--- src/rtl/cpu_pkg.sv ---
// Shared encodings for the accumulator CPU: opcodes, ALU select codes, SKIP conditions,
// sequencer states and the decoded-instruction record.
package cpu_pkg;

  localparam logic [3:0] OP_NOP   = 4'h0;
  localparam logic [3:0] OP_LOAD  = 4'h1;
  localparam logic [3:0] OP_STORE = 4'h2;
  localparam logic [3:0] OP_ADD   = 4'h3;
  localparam logic [3:0] OP_SUB   = 4'h4;
  localparam logic [3:0] OP_AND   = 4'h5;
  localparam logic [3:0] OP_OR    = 4'h6;
  localparam logic [3:0] OP_NOT   = 4'h7;
  localparam logic [3:0] OP_BACK  = 4'h8;
  localparam logic [3:0] OP_SKIP  = 4'h9;
  localparam logic [3:0] OP_JUMP  = 4'hA;
  localparam logic [3:0] OP_CLEAR = 4'hB;
  localparam logic [3:0] OP_MUL   = 4'hC;
  localparam logic [3:0] OP_HALT  = 4'hF;

  localparam logic [3:0] ALU_NONE = 4'd0;
  localparam logic [3:0] ALU_ADD  = 4'd1;
  localparam logic [3:0] ALU_SUB  = 4'd2;
  localparam logic [3:0] ALU_AND  = 4'd3;
  localparam logic [3:0] ALU_OR   = 4'd4;
  localparam logic [3:0] ALU_NOT  = 4'd5;
  localparam logic [3:0] ALU_MUL  = 4'd7;

  localparam logic [1:0] SKIP_NEG   = 2'b00;
  localparam logic [1:0] SKIP_ZERO  = 2'b01;
  localparam logic [1:0] SKIP_POS   = 2'b10;
  localparam logic [1:0] SKIP_NEVER = 2'b11;

  typedef enum logic [3:0] {
    S_IDLE, S_F0, S_F1, S_DEC, S_M0, S_M1, S_AL, S_WB, S_ST, S_EX, S_HALT
  } state_t;

  typedef struct packed {
    logic       needs_operand;
    logic       uses_alu;
    logic [3:0] alu_sel;
    logic       is_store;
    logic       is_halt;
  } dec_t;

endpackage

--- src/rtl/cpu_decode.sv ---
// Combinational opcode decode: selects the execution path taken after DEC.
// Pure logic, no state.
module cpu_decode
  import cpu_pkg::*;
(
  input  logic [3:0] i_opcode,
  output dec_t       o_dec
);

  always_comb begin
    o_dec = '0;
    case (i_opcode)
      OP_LOAD:  o_dec.needs_operand = 1'b1;
      OP_STORE: o_dec.is_store      = 1'b1;
      OP_ADD:   o_dec = '{needs_operand: 1'b1, uses_alu: 1'b1, alu_sel: ALU_ADD, default: 1'b0};
      OP_SUB:   o_dec = '{needs_operand: 1'b1, uses_alu: 1'b1, alu_sel: ALU_SUB, default: 1'b0};
      OP_AND:   o_dec = '{needs_operand: 1'b1, uses_alu: 1'b1, alu_sel: ALU_AND, default: 1'b0};
      OP_OR:    o_dec = '{needs_operand: 1'b1, uses_alu: 1'b1, alu_sel: ALU_OR,  default: 1'b0};
      OP_NOT:   o_dec = '{needs_operand: 1'b1, uses_alu: 1'b1, alu_sel: ALU_NOT, default: 1'b0};
      OP_MUL:   o_dec = '{needs_operand: 1'b1, uses_alu: 1'b1, alu_sel: ALU_MUL, default: 1'b0};
      OP_HALT:  o_dec.is_halt       = 1'b1;
      default:  o_dec = '0;
    endcase
  end

endmodule

--- src/rtl/accum_cpu_core.sv ---
// Fetch/decode/execute sequencer for the 16-bit accumulator CPU; owns PC/IR/MBR/AC.
// Memory and ALU controls are Moore outputs of the state register so reset kills them at once.
module accum_cpu_core
  import cpu_pkg::*;
#(
  parameter int                    ADDR_WIDTH = 12,
  parameter int                    DATA_WIDTH = 16,
  parameter logic [ADDR_WIDTH-1:0] RESET_PC   = 'h100
) (
  input  logic                  clk,
  input  logic                  rst_n,
  input  logic                  start,
  output logic [ADDR_WIDTH-1:0] mem_addr,
  output logic [DATA_WIDTH-1:0] mem_wdata,
  input  logic [DATA_WIDTH-1:0] mem_rdata,
  output logic                  mem_cs,
  output logic                  mem_we,
  output logic                  mem_oe,
  output logic [DATA_WIDTH-1:0] alu_a,
  output logic [DATA_WIDTH-1:0] alu_b,
  output logic [3:0]            alu_sel,
  input  logic [DATA_WIDTH-1:0] alu_out,
  output logic                  halted,
  output logic [ADDR_WIDTH-1:0] pc_o,
  output logic [DATA_WIDTH-1:0] ac_o
);

  state_t                r_state, w_next;
  logic [ADDR_WIDTH-1:0] r_pc;
  logic [DATA_WIDTH-1:0] r_ir, r_mbr, r_ac, r_alu_a, r_alu_b;
  logic [3:0]            r_alu_sel;
  logic                  r_halted;
  logic [3:0]            w_opcode;
  logic [ADDR_WIDTH-1:0] w_operand;
  logic                  w_skip;
  dec_t                  w_dec;

  assign w_opcode  = r_ir[DATA_WIDTH-1 -: 4];
  assign w_operand = r_ir[ADDR_WIDTH-1:0];

  cpu_decode u_decode (
    .i_opcode (w_opcode),
    .o_dec    (w_dec)
  );

  always_comb begin
    w_skip = 1'b0;
    case (r_ir[ADDR_WIDTH-1 -: 2])
      SKIP_NEG:  w_skip = r_ac[DATA_WIDTH-1];
      SKIP_ZERO: w_skip = (r_ac == '0);
      SKIP_POS:  w_skip = !r_ac[DATA_WIDTH-1] && (r_ac != '0);
      default:   w_skip = 1'b0;
    endcase
  end

  always_comb begin
    w_next = r_state;
    case (r_state)
      S_IDLE: if (start) w_next = S_F0;
      S_F0:   w_next = S_F1;
      S_F1:   w_next = S_DEC;
      S_DEC: begin
        if (w_dec.is_halt)            w_next = S_HALT;
        else if (w_dec.is_store)      w_next = S_ST;
        else if (w_dec.needs_operand) w_next = S_M0;
        else                          w_next = S_EX;
      end
      S_M0:   w_next = S_M1;
      S_M1:   w_next = w_dec.uses_alu ? S_AL : S_WB;
      S_AL:   w_next = S_WB;
      S_WB, S_ST, S_EX: w_next = S_F0;
      S_HALT: w_next = S_HALT;
      default: w_next = S_IDLE;
    endcase
  end

  always_comb begin
    mem_addr  = '0;
    mem_wdata = '0;
    mem_cs    = 1'b0;
    mem_we    = 1'b0;
    mem_oe    = 1'b0;
    case (r_state)
      S_F0: begin mem_addr = r_pc;      mem_cs = 1'b1; mem_oe = 1'b1; end
      S_M0: begin mem_addr = w_operand; mem_cs = 1'b1; mem_oe = 1'b1; end
      S_ST: begin mem_addr = w_operand; mem_wdata = r_ac; mem_cs = 1'b1; mem_we = 1'b1; end
      default: ;
    endcase
  end

  // The ALU result is parked in MBR during AL so WB is the same AC<=MBR move for LOAD and ALU ops.
  always_ff @(posedge clk or negedge rst_n) begin
    if (!rst_n) begin
      r_state   <= S_IDLE;
      r_pc      <= RESET_PC;
      r_ir      <= '0;
      r_mbr     <= '0;
      r_ac      <= '0;
      r_alu_a   <= '0;
      r_alu_b   <= '0;
      r_alu_sel <= ALU_NONE;
      r_halted  <= 1'b0;
    end else begin
      r_state   <= w_next;
      r_alu_sel <= (w_next == S_AL) ? w_dec.alu_sel : ALU_NONE;
      case (r_state)
        S_F1: begin
          r_ir <= mem_rdata;
          r_pc <= r_pc + 1'b1;
        end
        S_DEC: if (w_dec.is_halt) r_halted <= 1'b1;
        S_M1: begin
          r_mbr <= mem_rdata;
          if (w_dec.uses_alu) begin
            r_alu_a <= r_ac;
            r_alu_b <= mem_rdata;
          end
        end
        S_AL: r_mbr <= alu_out;
        S_WB: r_ac  <= r_mbr;
        S_EX: begin
          case (w_opcode)
            OP_BACK:  r_pc <= r_pc - 1'b1;
            OP_SKIP:  if (w_skip) r_pc <= r_pc + 1'b1;
            OP_JUMP:  r_pc <= w_operand;
            OP_CLEAR: r_ac <= '0;
            default: ;
          endcase
        end
        default: ;
      endcase
    end
  end

  assign alu_a   = r_alu_a;
  assign alu_b   = r_alu_b;
  assign alu_sel = r_alu_sel;
  assign halted  = r_halted;
  assign pc_o    = r_pc;
  assign ac_o    = r_ac;

endmodule
--- config.mk ---
export PLATFORM = asap7
export DESIGN_NAME = accum_cpu_core
export DESIGN_NICKNAME = d
export VERILOG_FILES = /design/src/rtl/cpu_pkg.sv /design/src/rtl/cpu_decode.sv /design/src/rtl/accum_cpu_core.sv
export SDC_FILE = /design/constraint.sdc
export NUM_CORES = 1
export LEC_CHECK = 0
export BUFFER_PORTS_ARGS = -buffer_cell BUFx4_ASAP7_75t_R
export CORE_AREA = 1 1 15.5 22.9
export CORNER = TC
export CTS_CLUSTER_DIAMETER = 25
export DETAILED_ROUTE_END_ITERATION = 8
export DIE_AREA = 0 0 16.5 23.9
export SLEW_MARGIN = 20
export SYNTH_ARGS = -nofsm -noshare
export SYNTH_HDL_FRONTEND = slang
export SYNTH_HIERARCHICAL = 1
export SYNTH_MINIMUM_KEEP_SIZE = 0
export SYNTH_SLANG_ARGS = --single-unit
--- constraint.sdc ---
# times in ps, capacitances in fF
create_clock -name clk -period 589 [get_ports clk]
set_clock_uncertainty 10 [all_clocks]
set_input_delay 117.8 -clock clk [delete_from_list [all_inputs] [get_ports clk]]
set_output_delay 117.8 -clock clk [all_outputs]
set_load 10 [all_outputs]
==> results of run 1 <==
## Yosys cell counts (all sizes together)
master,count
AOI21,24
OR2,4
TIELO,1
AOI22,1
AND2,29
OR5,2
AO221,8
AO22,4
INV,111
AND3,8
OAI21,19
AO211,3
NAND2,42
OR3,30
AND4,15
BUF,45
OR4,8
AND5,4
XOR2,1
AOI211,2
OAI22,13
AO32,5
AOI221,1
OA22,1
AO222,1
TIEHI,1
AO21,43
DFFASRHQN,101
OA211,32
OA21,22
NOR2,46
XNOR2,10
## worst min-delay path by stage
stage	slack [ps]	cells after the start	end	startpoint
global placement	47	1	r_mbr[6]	r_mbr[6]
global route	50	1	r_mbr[0]	r_mbr[0]
CTS	48	1	r_mbr[2]	r_mbr[2]
finish	47	1	r_mbr[2]	r_mbr[2]
detailed placement	48	1	r_mbr[2]	r_mbr[2]
floorplan	45	1	r_mbr[0]	r_mbr[0]
## layout make-up
class	count	area, sq um
tie	102	4.46
multi-input combinational	378	39.9
inverter	111	4.90
tap	160	4.67
clock buffer	12	2.00
fill	1585	204
timing repair buffer	136	13.9
clock inverter	4	0.379
sequential	101	38.3
## routing by layer
metal	share of wire	GRT usage	wire length (um)	vias to the layer above
M7	0	0	0	-
M6	0	0	0	0
M5	0.036	0.0198	80	0
M4	0.073	0.0207	163	88
M3	0.53	0.153	1200	328
M2	0.36	0.148	802	3597
M1	-	-	-	2422
## cell families after synthesis
group | share of synthesized area
and+or+nand+nor | 0.200
buffers and inverters | 0.100
other | 0.00101
xor gates and xnor gates | 0.0206
AOI/OAI and AO/OA | 0.238
DFF | 0.440
## flip-flops by register name, summed over array words and instances, names as in the netlist
name	flops
ac_o	16
halted	1
r_ir	16
pc_o	12
r_state	4
alu_b	16
alu_a	16
alu_sel	4
r_mbr	16
## worst register-to-register path: stages (launching register included)
cell         delay [ps]
DFFASRHQNx1          99
INVx1                51
AND4x2               82
OA211x2              44
AOI21x1              27
OAI21x1              65
AO221x1              54
## power by group
part	switching, mW	internal [mW]
clock network	0.0721	0.0688
registers	0.115	0.317
logic	0.483	0.290
## through the flow
stage,worst slack (ps),cell area [sq um],power (mW),instances,utilization
final,97.2,108,1.35,1004,0.347
after floorplan,179,91.4,1.04,737,-
after global routing,80.5,108,1.39,1004,0.347
after global placement,149,106,1.21,988,0.339
after detailed placement,145,106,1.21,988,0.339
after CTS,97.9,108,1.35,1004,0.347
==> out/results.ini, run 1 <==
[setup_path]
worstPathCellList=XNOR2x2 > OR3x1 > OAI22x1 > BUFx4
timing.rr.end=pc_o[8]
critPathSlowestCell=DFFASRHQNx1
end_kind=primary output
endpoint=mem_addr[3]
required_ps=461
slowest_delay_ps=111
cp_data_arrival_time_ps=364
worstPathMaxFanout=14
path_buf_inv=1
startpoint=r_state[2]
start_kind=flip-flop
cp_num_cells=4
r2r_slack_ps=140
reg2reg_from=r_state[3]
worstSetupPathType=reg2out
cp_top_family=flip-flops
r2r_cells=6

[die]
rows=80
die_h_um=23.9
die_x_um=16.5
dieArea_sq_um=394
pin_count=131
start_util=0.278
core_area_sq_um=313

[sta]
timing.hold.ws_ps=47.1
final_max_slew_viol_count=0
layout_worst_path_cycle_share=0.835
fmax_mhz=2030
worstMarginPinSlew_ps=244
hold_viol_final=0
slew_headroom=0.237
setup_violations=0
tns_ps=0
rsz0062_at_grt=no
post-route-min-period_ps=492

[clock_tree]
clk_pin_slew_ps=20
cts_root_buf=BUFx8
cts_tree=done
cts.sinks=101
ctsResizeCount=0
clk_latency_ps=57
cts_max_path_buffers=2
postCtsSetupRepairBufs=0
cts_hold_buf=0
cts_htree_levels=3
cts_buffers=9

[synth]
ys_seq_elements=101
synth_top_area_cell=DFFASRHQNx1
postSynthAreaPerCell_sq_um=0.137
syn_inst=637
synth_area_sq_um=87.0
synth_top_area_frac=0.440
yosysSeqAreaShare=0.440
synth_area_leaders=DFFASRHQNx1 44%, INVx1 5.4%, NOR2x1 4.5%, OA211x2 4.3%, AO21x1 4.2%
yosys_warnings=33
synth_cell_types=45

[layout]
nNetsFinal=874
final_common_cell=BUFx4
area_growth_pct=24.7
drive_gt1_frac=0.316
layout_common_cells=130 x BUFx4, 108 x INVx1, 101 x DFFASRHQNx1, 101 x TIEHIx1, 45 x NOR2x1
antenna_cells=0

[drt]
drtAntennaViolNets=0
drt_iter0_drc=112
wl_um=2240
routed-via-count=6435
routedWlPerCell_um=2.23
avgViaCountPerCell=6.41
route.detailed.drc=0
first_pass_iters=4

[placed_design]
dp_hpwl_um=1760
numPortBuffers=130
gp_congestion=0.566

[hold_path]
hp-class=reg2reg

[power]
p_per_area_nw_per_um2=12400
p_leak_nw=81.7
ir_drop_mv=4.21

[global_routing]
grt_pass1_wl_um=3380
grt_pass1_vias=5913
grt_overflow=0
grt_max_degree=73
grt_use_total=0.0704

[outcome]
status=completed

[job]
maxCapViolCount=0

No activity file was read; power rests on OpenSTA's default activity.
==> run 2: changes to the inputs <==
==> constraint.sdc (replaced) <==
# times in ps, capacitances in fF
create_clock -name clk -period 470 [get_ports clk]
set_clock_uncertainty 10 [all_clocks]
set_input_delay 94 -clock clk [delete_from_list [all_inputs] [get_ports clk]]
set_output_delay 94 -clock clk [all_outputs]
set_load 10 [all_outputs]
==> run 2 against run 1 <==
  * Count of clock-buffer cells in the layout unchanged
  * Total power up 25%
  * Sequential share of layout area down 0.13 points
  * Non-clock buffer count up 6
  * Via count up 0.54%
  * Critical path type unchanged
  * Cell count up 0.50%
  * Utilization up 0.13 points
  * Clock power up 20%
==> out/results.ini, run 2 (synthesis gave the netlist of run 1 again) <==
[outcome]
status=completed  ; unchanged

[power]
seqPwrFrac=0.318  ; was 0.321
p_comb_frac=0.582  ; was 0.574
p_int_mw=0.848  ; was 0.676 mW
swShare=0.496  ; was 0.498
p_per_area_nw_per_um2=15500  ; was 12400 nW/um^2
switching_power_mw=0.835  ; was 0.670 mW
p_leak_nw=82.5  ; was 81.7 nW
power_mw=1.68  ; was 1.35 mW
clockPowerShare=0.100  ; was 0.105
ir_drop_mv=4.53  ; was 4.21 mV

[drt]
routedWlPerCell_um=2.21  ; was 2.23 um
first_pass_iters=4  ; unchanged
routed-via-count=6470  ; was 6435
route.detailed.drc=0  ; unchanged
drtAntennaViolNets=0  ; unchanged
avgViaCountPerCell=6.41  ; about the same
drt_iter0_drc=138  ; was 112
wl_um=2230  ; was 2240 um

[clock_tree]
cts_htree_levels=3  ; unchanged
cts_root_buf=BUFx8  ; unchanged
cts_buffers=9  ; unchanged
postCtsSetupRepairBufs=0  ; unchanged
cts_max_path_buffers=2  ; unchanged
cts.sinks=101  ; unchanged
clk_pin_slew_ps=20  ; about the same
cts_tree=done  ; unchanged
clk_latency_ps=58  ; was 57 ps

[global_routing]
grt_max_degree=55  ; was 73
grt_pass1_wl_um=3360  ; was 3380 um
grt_pass1_vias=5999  ; was 5913
grt_overflow=0  ; unchanged
grt_use_total=0.0700  ; was 0.0704

[layout]
antenna_cells=0  ; unchanged
area_growth_pct=25.1  ; was 24.7%
fin_area_sq_um=109  ; was 108 sq um
multi_input_area_sq_um=39.9  ; about the same
nNetsFinal=880  ; was 874
layout_common_cells=130 x BUFx4, 108 x INVx1, 101 x DFFASRHQNx1, 101 x TIEHIx1, 45 x NOR2x1  ; unchanged
final_common_cell=BUFx4  ; unchanged
nFillCells=1605  ; was 1585
register_area_sq_um=38.3  ; unchanged
drive_gt1_frac=0.322  ; was 0.316

[die]
core_area_sq_um=313  ; unchanged
pin_count=131  ; unchanged
die_h_um=23.9  ; unchanged
rows=80  ; unchanged
dieArea_sq_um=394  ; unchanged
die_x_um=16.5  ; unchanged
start_util=0.278  ; unchanged

[sta]
tns_ps=0  ; unchanged
fmax_mhz=2260
slew_headroom=0.450  ; was 0.237
rsz0062_at_grt=no  ; unchanged
layout_worst_path_cycle_share=0.942
hold_viol_final=0  ; unchanged
setup_violations=0  ; unchanged
worstMarginPinSlew_ps=176  ; was 244 ps
final_max_slew_viol_count=0  ; unchanged
post-route-min-period_ps=443

[setup_path]
r2r_slack_ps=49  ; was 140 ps
r2r_cells=6  ; unchanged
worstPathMaxFanout=16  ; was 14
cp_data_arrival_time_ps=339  ; was 364 ps
required_ps=366  ; was 461 ps
reg2reg_from=r_state[3]  ; unchanged
worstSetupPathType=reg2out  ; unchanged
timing.rr.end=pc_o[8]  ; unchanged
end_kind=primary output  ; unchanged
start_kind=flip-flop  ; unchanged

[placed_design]
placed_area_sq_um=107  ; was 106 sq um
gp_congestion=0.572  ; was 0.566
dp_hpwl_um=1740  ; was 1760 um
numPortBuffers=130  ; unchanged

[hold_path]
hp-class=in2async  ; was reg2reg

[job]
maxCapViolCount=0  ; unchanged

## run 2: cell types whose count changed in the layout (fill, tap and decap cells not counted), sizes merged
cell	previous run	this run
INV	115	114
BUF	148	154
## run 2: routing by layer
| layer | wire length [um] | vias to the layer above | track usage |
|---|---|---|---|
| M1 | - | 2434 | - |
| M2 | 779 | 3557 | 0.145 |
| M3 | 1180 | 386 | 0.152 |
| M4 | 191 | 93 | 0.0224 |
| M5 | 81 | 0 | 0.0203 |
| M6 | 0 | 0 | 0 |
| M7 | 0 | - | 0 |
## run 2: worst max-delay path, cell delays in order (launching register included)
cell	delay [ps]
DFFASRHQNx1	92
BUFx3	38
NAND2x1	16
OR3x1	41
BUFx6f	29
NOR2x1	16
BUFx4	37
## run 2: area by class of cell
cell class,instances,share of cell area
Clock buffer,12,0.0177
Multi-Input combinational cell,378,0.367
Sequential cell,101,0.352
Inverter,111,0.0450
Clock inverter,3,0.00228
Tie cell,102,0.0410
Tap cell,160,0.0429
Timing Repair Buffer,142,0.133
## run 2: what timing repair did
item	CTS	global route
setup endpoints to repair	0	5
endpoints found under the hold margin	0	0
hold buffers	0	0
gates resized for setup	0	1
## run 2: through the flow
stage / hold slack, ps / utilization / worst slack, ps / cells
3_3_place_gp: 47.2 / 0.341 / 57.9 / 994
6_report: 39.8 / 0.348 / 27.4 / 1009
2_1_floorplan: 45.1 / - / 84.2 / 737
5_1_grt: 41.4 / 0.348 / 13.8 / 1009
4_1_cts: 47.4 / 0.348 / 10.2 / 1009
3_5_place_dp: 47.9 / 0.341 / 55.3 / 994
## run 2: worst max path at each step
stage,to,start,slack (ps),depth (start not counted)
after detailed placement,pc_o[8],r_state[3],55,6
after floorplan,mem_addr[10],r_state[2],84,5
final,mem_wdata[14],r_state[2],27,6
after global routing,mem_wdata[1],r_state[2],14,6
after CTS,mem_addr[11],r_state[0],10,4
after global placement,pc_o[8],r_state[3],58,6
## run 2: power groups by stage
stage / Combinational, mW / Sequential (mW) / Clock (mW)
final: 0.981 / 0.535 / 0.169
after floorplan: 0.820 / 0.488 / 0
after global placement: 0.979 / 0.542 / 0
after CTS: 0.984 / 0.536 / 0.172
after global routing: 1.02 / 0.545 / 0.180
after detailed placement: 0.982 / 0.543 / 0
==> run 3: changes to the inputs <==
--- a/config.mk
+++ b/config.mk
@@ -11,6 +11,7 @@
 export CTS_CLUSTER_DIAMETER = 25
 export DETAILED_ROUTE_END_ITERATION = 8
 export DIE_AREA = 0 0 16.5 23.9
+export MAX_ROUTING_LAYER = M5
 export SLEW_MARGIN = 20
 export SYNTH_ARGS = -nofsm -noshare
 export SYNTH_HDL_FRONTEND = slang
==> run 3 against run 2 <==
  * Critical endpoint is now mem_addr[11]
  * Setup slack improved by 0.39 ps
  * Total power is 0.10% higher
  * Routed wire length grew 0.63%
  * Utilization unchanged
  * Non-clock buffer count stayed put
  * Sequential cell count stayed put
  * First-iteration DRC count is 2.2% higher
  * Via count decreased by 1.1%
  * Count of clock-buffer cells in the layout unchanged
  * Global-route usage up 2.2 points
  * Worst hold slack better by 3.1 ps
  * Register-to-register slack improved by 3 ps
  * Largest cell class unchanged
  * Highest routed layer unchanged
==> out/results.ini, run 3 (synthesis gave the netlist of run 1 again) <==
[sta]
setup_violations=0  ; unchanged
rsz0062_at_grt=no  ; unchanged
hold_viol_final=0  ; unchanged
slew_headroom=0.462  ; was 0.450
worstMarginPinSlew_ps=172  ; was 176 ps
layout_worst_path_cycle_share=0.941  ; was 0.942
final_max_slew_viol_count=0  ; unchanged
tns_ps=0  ; unchanged
fmax_mhz=2260  ; about the same
post-route-min-period_ps=442  ; was 443 ps

[setup_path]
worstPathMaxFanout=12  ; was 16
required_ps=366  ; about the same
path_buf_inv=2  ; was 3
cp_top_family=flip-flops  ; was buffers and inverters
start_kind=flip-flop  ; unchanged
r2r_slack_ps=52  ; was 49 ps
end_kind=primary output  ; unchanged
worstSetupPathType=reg2out  ; unchanged
cp_data_arrival_time_ps=338  ; was 339 ps
slowest_delay_ps=97  ; was 92 ps
worstPathCellList=INVx1 > OR3x2 > OAI22x1 > BUFx4  ; was BUFx3 > NAND2x1 > OR3x1 > BUFx6f > NOR2x1 > BUFx4
critPathSlowestCell=DFFASRHQNx1  ; unchanged

[die]
die_h_um=23.9  ; unchanged
pin_count=131  ; unchanged
core_area_sq_um=313  ; unchanged
start_util=0.278  ; unchanged
rows=80  ; unchanged
dieArea_sq_um=394  ; unchanged
die_x_um=16.5  ; unchanged

[drt]
wl_m2_um=824  ; was 779 um
route.detailed.drc=0  ; unchanged
m3WireLength_um=1180  ; unchanged
avgViaCountPerCell=6.34  ; was 6.41
drtAntennaViolNets=0  ; unchanged
drt_iter0_drc=141  ; was 138
wl_m4_um=145  ; was 191 um
routed-via-count=6399  ; was 6470
routedWlPerCell_um=2.22  ; was 2.21 um
wl_um=2240  ; was 2230 um
first_pass_iters=6  ; was 4

[power]
p_leak_nw=82.5  ; unchanged
p_per_area_nw_per_um2=15500  ; about the same
ir_drop_mv=4.68  ; was 4.53 mV

[layout]
nFillCells=1574  ; was 1605
antenna_cells=0  ; unchanged
final_common_cell=BUFx4  ; unchanged
layout_common_cells=130 x BUFx4, 108 x INVx1, 101 x DFFASRHQNx1, 101 x TIEHIx1, 45 x NOR2x1  ; unchanged
nNetsFinal=880  ; unchanged
final_util=0.348  ; unchanged
area_growth_pct=25.1  ; unchanged
drive_gt1_frac=0.322  ; unchanged

[clock_tree]
cts_tree=done  ; unchanged
cts_root_buf=BUFx8  ; unchanged
ctsResizeCount=0  ; unchanged
postCtsSetupRepairBufs=0  ; unchanged
cts_hold_buf=0  ; unchanged
clk_latency_ps=58  ; about the same
cts.sinks=101  ; unchanged
cts_max_path_buffers=2  ; unchanged
cts_buffers=9  ; unchanged
clk_pin_slew_ps=19  ; was 20 ps
cts_htree_levels=3  ; unchanged

[global_routing]
grt_use_total=0.0921  ; was 0.0700
grt_pass1_vias=5952  ; was 5999
grt_overflow=0  ; unchanged
grt_pass1_wl_um=3380  ; was 3360 um
grt_max_degree=55  ; unchanged

[outcome]
status=completed  ; unchanged

[placed_design]
dp_hpwl_um=1760  ; was 1740 um
gp_congestion=0.638  ; was 0.572
numPortBuffers=130  ; unchanged

[job]
maxCapViolCount=0  ; unchanged

[hold_path]
hp-class=in2async  ; unchanged

-- run 3: cell counts in the layout (fill, tap and decap cells not counted) --
No cell type changed its count.
-- run 3: per-stage QoR --
| stage | instances | power, mW | area (sq um) | hold WS, ps | setup slack, ps |
|---|---|---|---|---|---|
| detailed placement | 994 | 1.53 | 107 | 47.7 | 53.9 |
| floorplan | 737 | 1.31 | 91.4 | 45.1 | 84.2 |
| CTS | 1009 | 1.69 | 109 | 47.2 | 5.16 |
| global route | 1009 | 1.74 | 109 | 43.2 | 16.2 |
| global placement | 994 | 1.52 | 107 | 47.1 | 59.7 |
| finish | 1009 | 1.69 | 109 | 42.9 | 27.8 |
-- run 3: worst paths after layout --
kind	start	endpoint	cells past startpoint
max in group asynchronous	rst_n	r_mbr[8]	2
min in group clk	r_mbr[7]	r_mbr[7]	1
hold reg to reg	r_mbr[7]	r_mbr[7]	1
setup / recovery	r_state[0]	mem_addr[11]	4
setup reg to reg	r_state[3]	pc_o[8]	6
hold / removal	rst_n	pc_o[5]	1
-- run 3: per-layer routing --
layer / GRT usage / part of all wire
M5: 0.0228 / 0.043
M6: - / 0
M2: 0.147 / 0.37
M4: 0.0216 / 0.065
M7: - / 0
M3: 0.152 / 0.52
-- run 3: power by group --
part | internal, mW | switching (mW) | total, mW
logic | 0.370 | 0.612 | 0.982
registers | 0.398 | 0.137 | 0.535
clock network | 0.0812 | 0.0877 | 0.169
-- run 3: area by class of cell --
| cell class | count | area [sq um] | area share |
|---|---|---|---|
| clock buffers | 12 | 1.92 | 0.0177 |
| clock inverters | 3 | 0.248 | 0.00228 |
| inverters | 111 | 4.90 | 0.0450 |
| multi-input cells | 378 | 39.9 | 0.367 |
| flip-flops and latches | 101 | 38.3 | 0.352 |
| well taps | 160 | 4.67 | 0.0429 |
| tie cells | 102 | 4.46 | 0.0410 |
| repair buffers | 142 | 14.4 | 0.133 |
